`config.mk`:
```
export PLATFORM = asap7
export DESIGN_NAME = voice_scheduler
export DESIGN_NICKNAME = d
export VERILOG_FILES = /design/src/rtl/voice_scheduler_pkg.sv /design/src/rtl/voice_scheduler_mac.sv /design/src/rtl/voice_scheduler.sv
export SDC_FILE = /design/constraint.sdc
export NUM_CORES = 1
export LEC_CHECK = 0
export BUFFER_PORTS_ARGS = -buffer_cell BUFx2_ASAP7_75t_R
export CAP_MARGIN = 20
export CORE_ASPECT_RATIO = 1.1
export CORE_MARGIN = 1
export CORE_UTILIZATION = 30
export CORNER = WC
export CTS_BUF_LIST = BUFx16f_ASAP7_75t_R
export DETAILED_ROUTE_END_ITERATION = 8
export PLACE_DENSITY = 0.43
export SLEW_MARGIN = 20
export SYNTH_ARGS = -nofsm -noshare
export SYNTH_HDL_FRONTEND = slang
export SYNTH_HIERARCHICAL = 1
export SYNTH_MINIMUM_KEEP_SIZE = 0
export SYNTH_SLANG_ARGS = --single-unit
```
`constraint.sdc`:
```
# times in ps, capacitances in fF
create_clock -name i_clk -period 6170 [get_ports i_clk]
set_input_delay 1234 -clock i_clk [delete_from_list [all_inputs] [get_ports i_clk]]
set_output_delay 1234 -clock i_clk [all_outputs]
set_load 1 [all_outputs]
```
`src/rtl/voice_scheduler_pkg.sv`:
```
// Shared definitions for the voice scheduler: wave codes, config field codes,
// FSM states and the amplitude/accumulator widths used by the scaling datapath.
`timescale 1ns/1ps
package voice_scheduler_pkg;

  typedef enum logic [2:0] {
    WAVE_SINE   = 3'd0,
    WAVE_SAW    = 3'd1,
    WAVE_SQUARE = 3'd2,
    WAVE_TRI    = 3'd3,
    WAVE_NOISE  = 3'd4
  } wave_e;

  typedef enum logic [1:0] {
    CFG_WAVE  = 2'd0,
    CFG_FCW   = 2'd1,
    CFG_AMP   = 2'd2,
    CFG_PHASE = 2'd3
  } cfg_field_e;

  typedef enum logic [1:0] {
    ST_IDLE,
    ST_ISSUE,
    ST_DRAIN,
    ST_PUBLISH
  } state_e;

  localparam int AMP_W     = 16;
  // Headroom bits above DATA_W so up to 8 full-scale terms cannot overflow the sum.
  localparam int ACC_GUARD = 4;

endpackage

```
`src/rtl/voice_scheduler_mac.sv`:
```
// Scales each captured sample by its unsigned amplitude, accumulates the frame
// and presents the saturated running sum (including this cycle's term).
`timescale 1ns/1ps
module voice_mac
  import voice_scheduler_pkg::*;
#(
  parameter int DATA_W = 16
) (
  input  logic              clk_i,
  input  logic              rst_ni,
  input  logic              clr_i,
  input  logic              cap_i,
  input  logic [DATA_W-1:0] sample_i,
  input  logic [AMP_W-1:0]  amp_i,
  output logic [DATA_W-1:0] mix_o
);

  localparam int SUM_W  = DATA_W + ACC_GUARD;
  localparam int PROD_W = DATA_W + AMP_W + 1;
  localparam logic signed [SUM_W-1:0] POS_LIM = SUM_W'((2 ** (DATA_W - 1)) - 1);
  localparam logic signed [SUM_W-1:0] NEG_LIM = SUM_W'(-(2 ** (DATA_W - 1)));

  logic signed [PROD_W-1:0] samp_x;
  logic signed [PROD_W-1:0] amp_x;
  logic signed [PROD_W-1:0] prod;
  logic signed [DATA_W:0]   term;
  logic signed [SUM_W-1:0]  acc_q;
  logic signed [SUM_W-1:0]  acc_d;

  always_comb begin
    samp_x = PROD_W'($signed(sample_i));
    amp_x  = PROD_W'({1'b0, amp_i});
    prod   = samp_x * amp_x;
    // Dropping the low AMP_W bits of a signed product is a floor divide by 2^16.
    term   = prod[PROD_W-1:AMP_W];
    acc_d  = acc_q + (cap_i ? SUM_W'(term) : '0);
    if (acc_d > POS_LIM) begin
      mix_o = POS_LIM[DATA_W-1:0];
    end else if (acc_d < NEG_LIM) begin
      mix_o = NEG_LIM[DATA_W-1:0];
    end else begin
      mix_o = acc_d[DATA_W-1:0];
    end
  end

  always_ff @(posedge clk_i) begin
    if (!rst_ni || clr_i) begin
      acc_q <= '0;
    end else begin
      acc_q <= acc_d;
    end
  end

endmodule

```
`src/rtl/voice_scheduler.sv`:
```
// Time-shares one wave-table lookup path among NUM_VOICES oscillators and mixes
// the amplitude-scaled samples into one saturated signed sample per frame.
`timescale 1ns/1ps
module voice_scheduler
  import voice_scheduler_pkg::*;
#(
  parameter int NUM_VOICES = 2,
  parameter int ACC_W      = 24,
  parameter int ADDR_W     = 16,
  parameter int DATA_W     = 16,
  parameter int LUT_LAT    = 1
) (
  input  logic              i_clk,
  input  logic              i_rst_n,
  input  logic              i_en,
  input  logic              i_cfg_we,
  input  logic [2:0]        i_cfg_voice,
  input  logic [1:0]        i_cfg_field,
  input  logic [ACC_W-1:0]  i_cfg_data,
  output logic [ADDR_W-1:0] o_addr,
  output logic [2:0]        o_wave_sel,
  input  logic [DATA_W-1:0] i_wave_data,
  output logic [DATA_W-1:0] o_mix,
  output logic              o_mix_valid,
  output logic              o_busy
);

  localparam int VW = (NUM_VOICES > 1) ? $clog2(NUM_VOICES) : 1;

  state_e              state_q;
  logic [2:0]          cnt_q;
  logic [ADDR_W-1:0]   addr_q;
  logic [2:0]          wave_sel_q;
  logic [DATA_W-1:0]   mix_q;
  logic                mix_valid_q;
  logic                busy_q;

  logic [ACC_W-1:0]    phase_q    [NUM_VOICES];
  logic [ACC_W-1:0]    fcw_q      [NUM_VOICES];
  wave_e               wave_q     [NUM_VOICES];
  logic [AMP_W-1:0]    amp_q      [NUM_VOICES];
  logic [ACC_W-1:0]    sh_phase_q [NUM_VOICES];
  logic [ACC_W-1:0]    sh_fcw_q   [NUM_VOICES];
  wave_e               sh_wave_q  [NUM_VOICES];
  logic [AMP_W-1:0]    sh_amp_q   [NUM_VOICES];
  logic                ph_pend_q  [NUM_VOICES];

  // Stage 0 tracks the voice whose address is on o_addr; stage LUT_LAT is its data.
  logic                pv_q [LUT_LAT+1];
  logic [VW-1:0]       pi_q [LUT_LAT+1];

  logic                issue;
  logic                commit;
  logic                cfg_hit;
  logic [VW-1:0]       cfg_v;
  logic [VW-1:0]       vsel;
  logic                cap;
  logic [VW-1:0]       cap_idx;
  logic                mac_clr;
  logic [DATA_W-1:0]   mac_mix;

  assign issue   = (state_q == ST_ISSUE);
  assign commit  = (state_q == ST_IDLE) || (state_q == ST_PUBLISH);
  assign cfg_hit = i_cfg_we && ({29'd0, i_cfg_voice} < 32'(NUM_VOICES));
  assign cfg_v   = i_cfg_voice[VW-1:0];
  assign vsel    = cnt_q[VW-1:0];
  assign cap     = pv_q[LUT_LAT];
  assign cap_idx = pi_q[LUT_LAT];
  assign mac_clr = commit;

  // Live parameters only change at commit, so a frame always sees one consistent set.
  always_ff @(posedge i_clk) begin
    if (!i_rst_n) begin
      for (int unsigned v = 0; v < NUM_VOICES; v++) begin
        phase_q[v]    <= '0;
        fcw_q[v]      <= '0;
        wave_q[v]     <= WAVE_SINE;
        amp_q[v]      <= '0;
        sh_phase_q[v] <= '0;
        sh_fcw_q[v]   <= '0;
        sh_wave_q[v]  <= WAVE_SINE;
        sh_amp_q[v]   <= '0;
        ph_pend_q[v]  <= 1'b0;
      end
    end else begin
      for (int unsigned v = 0; v < NUM_VOICES; v++) begin
        if (commit) begin
          wave_q[v] <= sh_wave_q[v];
          fcw_q[v]  <= sh_fcw_q[v];
          amp_q[v]  <= sh_amp_q[v];
          if (ph_pend_q[v]) begin
            phase_q[v]   <= sh_phase_q[v];
            ph_pend_q[v] <= 1'b0;
          end
        end else if (issue && (vsel == VW'(v))) begin
          phase_q[v] <= phase_q[v] + fcw_q[v];
        end
        if (cfg_hit && (cfg_v == VW'(v))) begin
          case (cfg_field_e'(i_cfg_field))
            CFG_WAVE:  sh_wave_q[v] <= wave_e'(i_cfg_data[2:0]);
            CFG_FCW:   sh_fcw_q[v]  <= i_cfg_data;
            CFG_AMP:   sh_amp_q[v]  <= i_cfg_data[AMP_W-1:0];
            CFG_PHASE: begin
              sh_phase_q[v] <= i_cfg_data;
              ph_pend_q[v]  <= 1'b1;
            end
            default: ;
          endcase
        end
      end
    end
  end

  always_ff @(posedge i_clk) begin
    if (!i_rst_n) begin
      state_q     <= ST_IDLE;
      cnt_q       <= '0;
      addr_q      <= '0;
      wave_sel_q  <= '0;
      mix_q       <= '0;
      mix_valid_q <= 1'b0;
      busy_q      <= 1'b0;
      for (int unsigned k = 0; k <= LUT_LAT; k++) begin
        pv_q[k] <= 1'b0;
        pi_q[k] <= '0;
      end
    end else begin
      mix_valid_q <= 1'b0;
      pv_q[0]     <= issue;
      pi_q[0]     <= vsel;
      for (int unsigned k = 1; k <= LUT_LAT; k++) begin
        pv_q[k] <= pv_q[k-1];
        pi_q[k] <= pi_q[k-1];
      end
      case (state_q)
        ST_IDLE: begin
          if (i_en) begin
            state_q <= ST_ISSUE;
            cnt_q   <= '0;
            busy_q  <= 1'b1;
          end
        end
        ST_ISSUE: begin
          addr_q     <= phase_q[vsel][ACC_W-1 -: ADDR_W];
          wave_sel_q <= wave_q[vsel];
          if (cnt_q == 3'(NUM_VOICES - 1)) begin
            state_q <= ST_DRAIN;
            cnt_q   <= '0;
          end else begin
            cnt_q <= cnt_q + 3'd1;
          end
        end
        ST_DRAIN: begin
          if (cnt_q == 3'(LUT_LAT - 1)) begin
            state_q <= ST_PUBLISH;
            cnt_q   <= '0;
          end else begin
            cnt_q <= cnt_q + 3'd1;
          end
        end
        ST_PUBLISH: begin
          // The last voice's sample lands this cycle; mac_mix already includes it.
          mix_q       <= mac_mix;
          mix_valid_q <= 1'b1;
          cnt_q       <= '0;
          if (i_en) begin
            state_q <= ST_ISSUE;
          end else begin
            state_q <= ST_IDLE;
            busy_q  <= 1'b0;
          end
        end
        default: begin
          state_q <= ST_IDLE;
          busy_q  <= 1'b0;
        end
      endcase
    end
  end

  voice_mac #(
    .DATA_W (DATA_W)
  ) u_mac (
    .clk_i    (i_clk),
    .rst_ni   (i_rst_n),
    .clr_i    (mac_clr),
    .cap_i    (cap),
    .sample_i (i_wave_data),
    .amp_i    (amp_q[cap_idx]),
    .mix_o    (mac_mix)
  );

  assign o_addr      = addr_q;
  assign o_wave_sel  = wave_sel_q;
  assign o_mix       = mix_q;
  assign o_mix_valid = mix_valid_q;
  assign o_busy      = busy_q;

endmodule

```
---- After elaboration in Yosys (flattened, before gate mapping) ----
Memory sizes are Yosys's and may differ from the RTL's. A register that Yosys moved wholly into a read port is not among the register bits.
Index checks and enable logic that the tools add are counted.
word-level totals
  memory bits (writable) .................. 274
  memories ................................ 11
  output and inout bits ................... 37
  logic and storage cells ................. 171
  input port bits ......................... 49
  bits in registers ....................... 43
memory list
  memory       depth  width  read ports  clocked after memory_dff  write ports  RTL line               source
  fcw_q        2      24     2           0                         2            voice_scheduler.sv:39  logic [ACC_W-1:0] fcw_q [NUM_VOICES];
  phase_q      2      24     3           1                         2            voice_scheduler.sv:38  logic [ACC_W-1:0] phase_q [NUM_VOICES];
  sh_fcw_q     2      24     2           0                         2            voice_scheduler.sv:43  logic [ACC_W-1:0] sh_fcw_q [NUM_VOICES];
  sh_phase_q   2      24     2           0                         2            voice_scheduler.sv:42  logic [ACC_W-1:0] sh_phase_q [NUM_VOICES];
  amp_q        2      16     1           0                         2            voice_scheduler.sv:41  logic [AMP_W-1:0] amp_q [NUM_VOICES];
  sh_amp_q     2      16     2           0                         2            voice_scheduler.sv:45  logic [AMP_W-1:0] sh_amp_q [NUM_VOICES];
  +5 memories  -      -      -           -                         -            -
operators by class
  $mul .................................... 1
  reductions and logical operators ........ 16
  add/sub/neg operators ................... 4
  bitwise logic cells ..................... 28
  order comparisons ....................... 3
  equal/unequal tests ..................... 11
  mux-type cells .......................... 91
operator list
  kind                                                  count
  two-way mux 24 bit                                    10
  two-way mux 16 bit                                    6
  two-way mux 1 bit                                     61
  adder 24 bit                                          2
  multiplier 16 x 17 -> 33 bit                          1
  bitwise OR 1 bit                                      26
  two-way mux 3 bit                                     7
  adder 20 bit                                          1
  > comparator 20 x 16 -> 1 bit, second input constant  1
  < comparator 20 x 16 -> 1 bit, second input constant  1
  two-way mux 20 bit                                    1
  one-hot mux 3 bit (4 select lines)                    1
  == test 2 bit, second input constant                  4
  one-hot mux 2 bit (4 select lines)                    1
  two-way mux 2 bit                                     3
  != test 2 bit, second input constant                  3
  AND reduction 3 bit                                   2
  logical AND 1 bit                                     5
  == test 2 x 1 -> 1 bit, second input constant         2
  zero test 2 bit                                       2
  adder 3 x 1 -> 3 bit, second input constant           1
  == test 3 x 1 -> 1 bit, second input constant         1
  zero test 1 bit                                       3
  zero test 3 bit                                       1
  6 further kinds                                       8

---- Logic depth before layout (Yosys ltp) ----
An unclocked memory read counts as a cell.
  depth in word-level cells ............... 8
  depth in mapped cells ................... 44
  mapped depth without buffers ............ 39

---- Modules after synthesis ----
The synthesis kept the hierarchy.
by module, submodules not included
  module           times used  sequential area each (µm²)  area each (µm²)  cells an instance
  voice_scheduler  1           92.146                      236.969          1879
  voice_mac        1           5.832                       156.910          1468

---- Least setup slack after synthesis ----
No wires, ideal clock.
  path type ............................... input port to flip-flop
  start ................................... in i_wave_data[5]
  end ..................................... reg mix_q[5] (netlist: o_mix[5])
  cell stages on the path ................. 38
  setup time .............................. 8.5 ps
  slack ................................... 3135.4 ps
  arrival time ............................ 3026.2 ps
  path buffers ............................ 4
  path through ............................ BUFx2 > BUFx2 > AND2x2 > FAx1 > INVx1 > FAx1 > INVx1 > FAx1 > INVx1 > FAx1 > INVx1 > FAx1 > FAx1 > AND2x2 > MAJx2 > OR2x2 > AO21x1 > AO21x1 > [2 not listed] > FAx1 > AND3x1 > OA211x2 > AO211x2 > AO31x2 > AOI221x1 > OR4x1 > AO31x2 > OA211x2 > OA22x2 > XNOR2x1 > OR4x1 > AND2x4 > BUFx4f > AO21x1 > OR3x1 > OA211x2 > BUFx2
on the way
  longest elaborated chain between the ends .. 6
  elaborated cells on any way between the ends .. 7
RTL lines
  what                            RTL line                   source
  start: declaration              voice_scheduler.sv:22      input logic [DATA_W-1:0] i_wave_data,
  multiplier 16 x 17 -> 33 bit *  voice_scheduler_mac.sv:33  prod = samp_x * amp_x;
  two-way mux 20 bit *            voice_scheduler_mac.sv:36  acc_d = acc_q + (cap_i ? SUM_W'(term) : '0);
  adder 20 bit *                  voice_scheduler_mac.sv:36
  < comparator 20 x 16 -> 1 bit   voice_scheduler_mac.sv:39  end else if (acc_d < NEG_LIM) begin
  two-way mux 16 bit              voice_scheduler_mac.sv:39
  two-way mux 16 bit *            voice_scheduler_mac.sv:37  if (acc_d > POS_LIM) begin
  via mac_mix[5]                  voice_scheduler.sv:60      logic [DATA_W-1:0] mac_mix;
  end signal: assignment          voice_scheduler.sv:163     mix_q <= mac_mix;
  end: declaration                voice_scheduler.sv:34      logic [DATA_W-1:0] mix_q;
The timed path passes the listed nets; every way through them passes the cells marked *.
A chain may end at the register's enable or synchronous reset.

---- Worst setup path after layout ----
  start ................................... in i_wave_data[2]
  end ..................................... reg mix_q[3] (netlist: o_mix[3])
The elaborated chain is that of the path after synthesis.

==> results.toml <==
[run_status]
status = "completed"

[drt]
num_vias = 26310
wire_per_inst_um = 2.791
drt_wl_total_mm = 9.975
drc = 0
ant_nets = 0
via_per_inst = 7.360
drt_iter0_markers = 613
firstDrtPassIters = 4

[critical_path]
rrSetupSlack_ps = 3986
cpMaxStageDelayCell = "FAx1"
crit_fanout = 17
critical-path-max-stage-delay_ps = 180
reg2reg_depth = 40
arrival_ps = 3149
cp-start-kind = "input port"
worst-path-buf-inv = 3
worstSetupPathType = "input port to flop"
cpMostUsedCell = "FAx1"
startpoint = "i_wave_data[2]"
crit_family = "compound AO/OA/AOI/OAI gates"
rr_startpoint = "pi_q[0][1]"
worst_setup_path_end_kind = "flop"
cp.required_ps = 6262
timing.rr.end = "o_mix[3]"

[clock_tree]
cts_setup_buffers = 0
cts_hold_buf = 0
cts_buffers = 23
cts_buffer_depth = 3
cts.sinks = 336
cts_tree = "built"
worstSkewPairLatency_ps = 112
post_cts_resized = 0
cts-htree-levels = 1
cts.clk_slew.worst_paths_ps = 21
cts-root-buf = "BUFx16f"

[floorplanning]
initial_utilization = 0.3020
die_h_um = 40.00
die_area_mm2 = 0.001462
ios = 86
coreArea_mm2 = 0.001304
rows = 140
die_w_um = 36.55

[min_path]
hold_end = "pv_q[0][1]"
hold_class = "flop to flop"
holdPathStages = 1
holdCritStartpoint = "pv_q[0][0]"

[synthesis]
synth_fp_nets = 3585
synth_flop_cell = "DFFHQNx1"
ys_types = 52
avgSynthCellArea_um2 = 0.1177
synthCells = 3347
synth_area_um2 = 393.9
synthTopCellsByArea = "DFFHQNx1 25%, FAx1 9.8%, AND2x2 6.9%, INVx1 6.5%, AO21x1 5.5%"
synthArstFlopShare = 0
synth_top_area_cell = "DFFHQNx1"
synth_seq_cells = 336
yosys_warnings = 33
synth_common_cells = "585 x INVx1, 336 x DFFHQNx1, 311 x AND2x2"
ys_seq_area_frac = 0.2488
yosysMostFrequentCell = "INVx1"
synth_top_area_frac = 0.2488

[layout]
utilization = 0.3087
post_route_cells_drive_above_1_share = 0.3475
n_antenna_cell = 0
syn_to_final_growth_pct = 2.236
fin_nets = 3444

[sta]
hold_violations = 0
slew_headroom = 0.2862
period_share = 0.4954
finalSetupViolCount = 0
worst_pin_slew_ps = 228.4
rsz0062_at_grt = "false"
final-max-slew-violation-count = 0
setup_tns_ps = 0
hold-worst-slack_ps = 72.03
layout_min_cycle_time_ps = 3057
clock_skew_ps = 14.31
fmax_mhz = 327.1

[grt]
grt_start_max_net_pins = 88
grt_pass1_wl_mm = 14.71
grt-ovfl-total = 0
grt_usage = 0.08012
grt_pass1_vias = 24250

[power_and_ir_drop]
power.leakage_nw = 5144
power_density_mw_per_mm2 = 548.7
irDropWorstVdd_mv = 0.3502

[placed_design]
place_congestion = 0.5668
place.detailed.hpwl_mm = 7.260
io_buffers = 85

[job]
drv_cap = 0
[logic make-up after synthesis]
kind of cell,Yosys count,share of synthesized area
adder cells (fa/ha/maj),254,0.1196
AND/OR/NAND/NOR,986,0.2264
AO/OA/AOI/OAI,686,0.2006
XOR/XNOR,205,0.08406
buffers and inverters,880,0.1207
flip-flops,336,0.2488
[sequential cells by signal, indices dropped and copies added, names as in the netlist, 3 cells and up]
signal / count
fcw_q: 48
sh_phase_q: 48
wave_q: 6
u_mac/acc_q: 20
amp_q: 32
sh_amp_q: 32
o_addr: 16
sh_fcw_q: 48
o_mix: 16
o_wave_sel: 3
sh_wave_q: 6
phase_q: 48
cnt_q: 3
[layout make-up]
class | instances | area (um2)
clock buffer | 26 | 8.340
clock inverter | 16 | 2.114
fill | 6265 | 901.6
inverter | 590 | 25.94
multi-input combinational | 2131 | 248.4
sequential | 336 | 97.99
tap | 351 | 10.24
timing repair buffer | 124 | 9.696
[report_power, final]
group | leakage (nW) | internal, mW | switching [mW] | total, mW
registers | 867 | 0.0543 | 0.00234 | 0.0575
clock network | 206 | 0.0236 | 0.0207 | 0.0445
logic | 4070 | 0.0495 | 0.0654 | 0.119
total | 5140 | 0.127 | 0.0884 | 0.221
[per-layer routing]
| metal | wire length, um | track usage | part of all wire | vias up |
|---|---|---|---|---|
| M1 | - | - | - | 9990 |
| M2 | 4285 | 0.1930 | 0.43 | 15390 |
| M3 | 5173 | 0.1754 | 0.52 | 848 |
| M4 | 401 | 0.009846 | 0.040 | 77 |
| M5 | 114 | 0.006843 | 0.011 | 0 |
| M6 | 0 | 0 | 0 | 0 |
| M7 | 0 | 0 | 0 | - |
[worst max path at each step]
| stage | depth (start not counted) | slack [ps] | end |
|---|---|---|---|
| floorplan | 38 | 3135 | o_mix[5] |
| global placement | 35 | 3037 | o_mix[3] |
| detailed placement | 32 | 3018 | o_mix[0] |
| CTS | 32 | 3124 | o_mix[0] |
| global route | 32 | 3039 | o_mix[9] |
| finish | 32 | 3113 | o_mix[3] |
[placed cells by master (no fill, tap or decap), drive strengths merged, types with 9 or more instances in the layout]
| cell | netlist | layout |
|---|---|---|
| AND4 | 26 | 26 |
| OAI21 | 34 | 34 |
| AND3 | 199 | 199 |
| BUF | 290 | 150 |
| AO211 | 9 | 9 |
| AOI211 | 24 | 24 |
| AOI21 | 38 | 38 |
| XNOR2 | 101 | 101 |
| INV | 590 | 602 |
| AO32 | 10 | 10 |
| OA31 | 13 | 13 |
| OA211 | 147 | 147 |
| NOR2 | 76 | 76 |
| DFFHQN | 336 | 336 |
| MAJ | 65 | 65 |
| FA | 189 | 189 |
| OAI22 | 13 | 13 |
| OR2 | 80 | 80 |
| OA222 | 10 | 10 |
| NAND2 | 173 | 173 |
| OA21 | 86 | 86 |
| OR4 | 16 | 16 |
| OA22 | 12 | 12 |
| NAND3 | 11 | 11 |
| AO21 | 248 | 248 |
| OR3 | 71 | 71 |
| XOR2 | 104 | 104 |
| AND2 | 315 | 315 |
[through the flow]
stage | setup WS, ps | instances | instance area [um2] | total power [mW]
final | 3113 | 3574 | 402.7 | 0.2209
after floorplan | 3135 | 3347 | 393.9 | 0.1663
after global routing | 3039 | 3574 | 402.7 | 0.2307
after global placement | 3037 | 3522 | 391.1 | 0.1790
after CTS | 3124 | 3566 | 401.8 | 0.2230
after detailed placement | 3018 | 3524 | 391.3 | 0.1786
No activity file was read; power rests on OpenSTA's default activity.
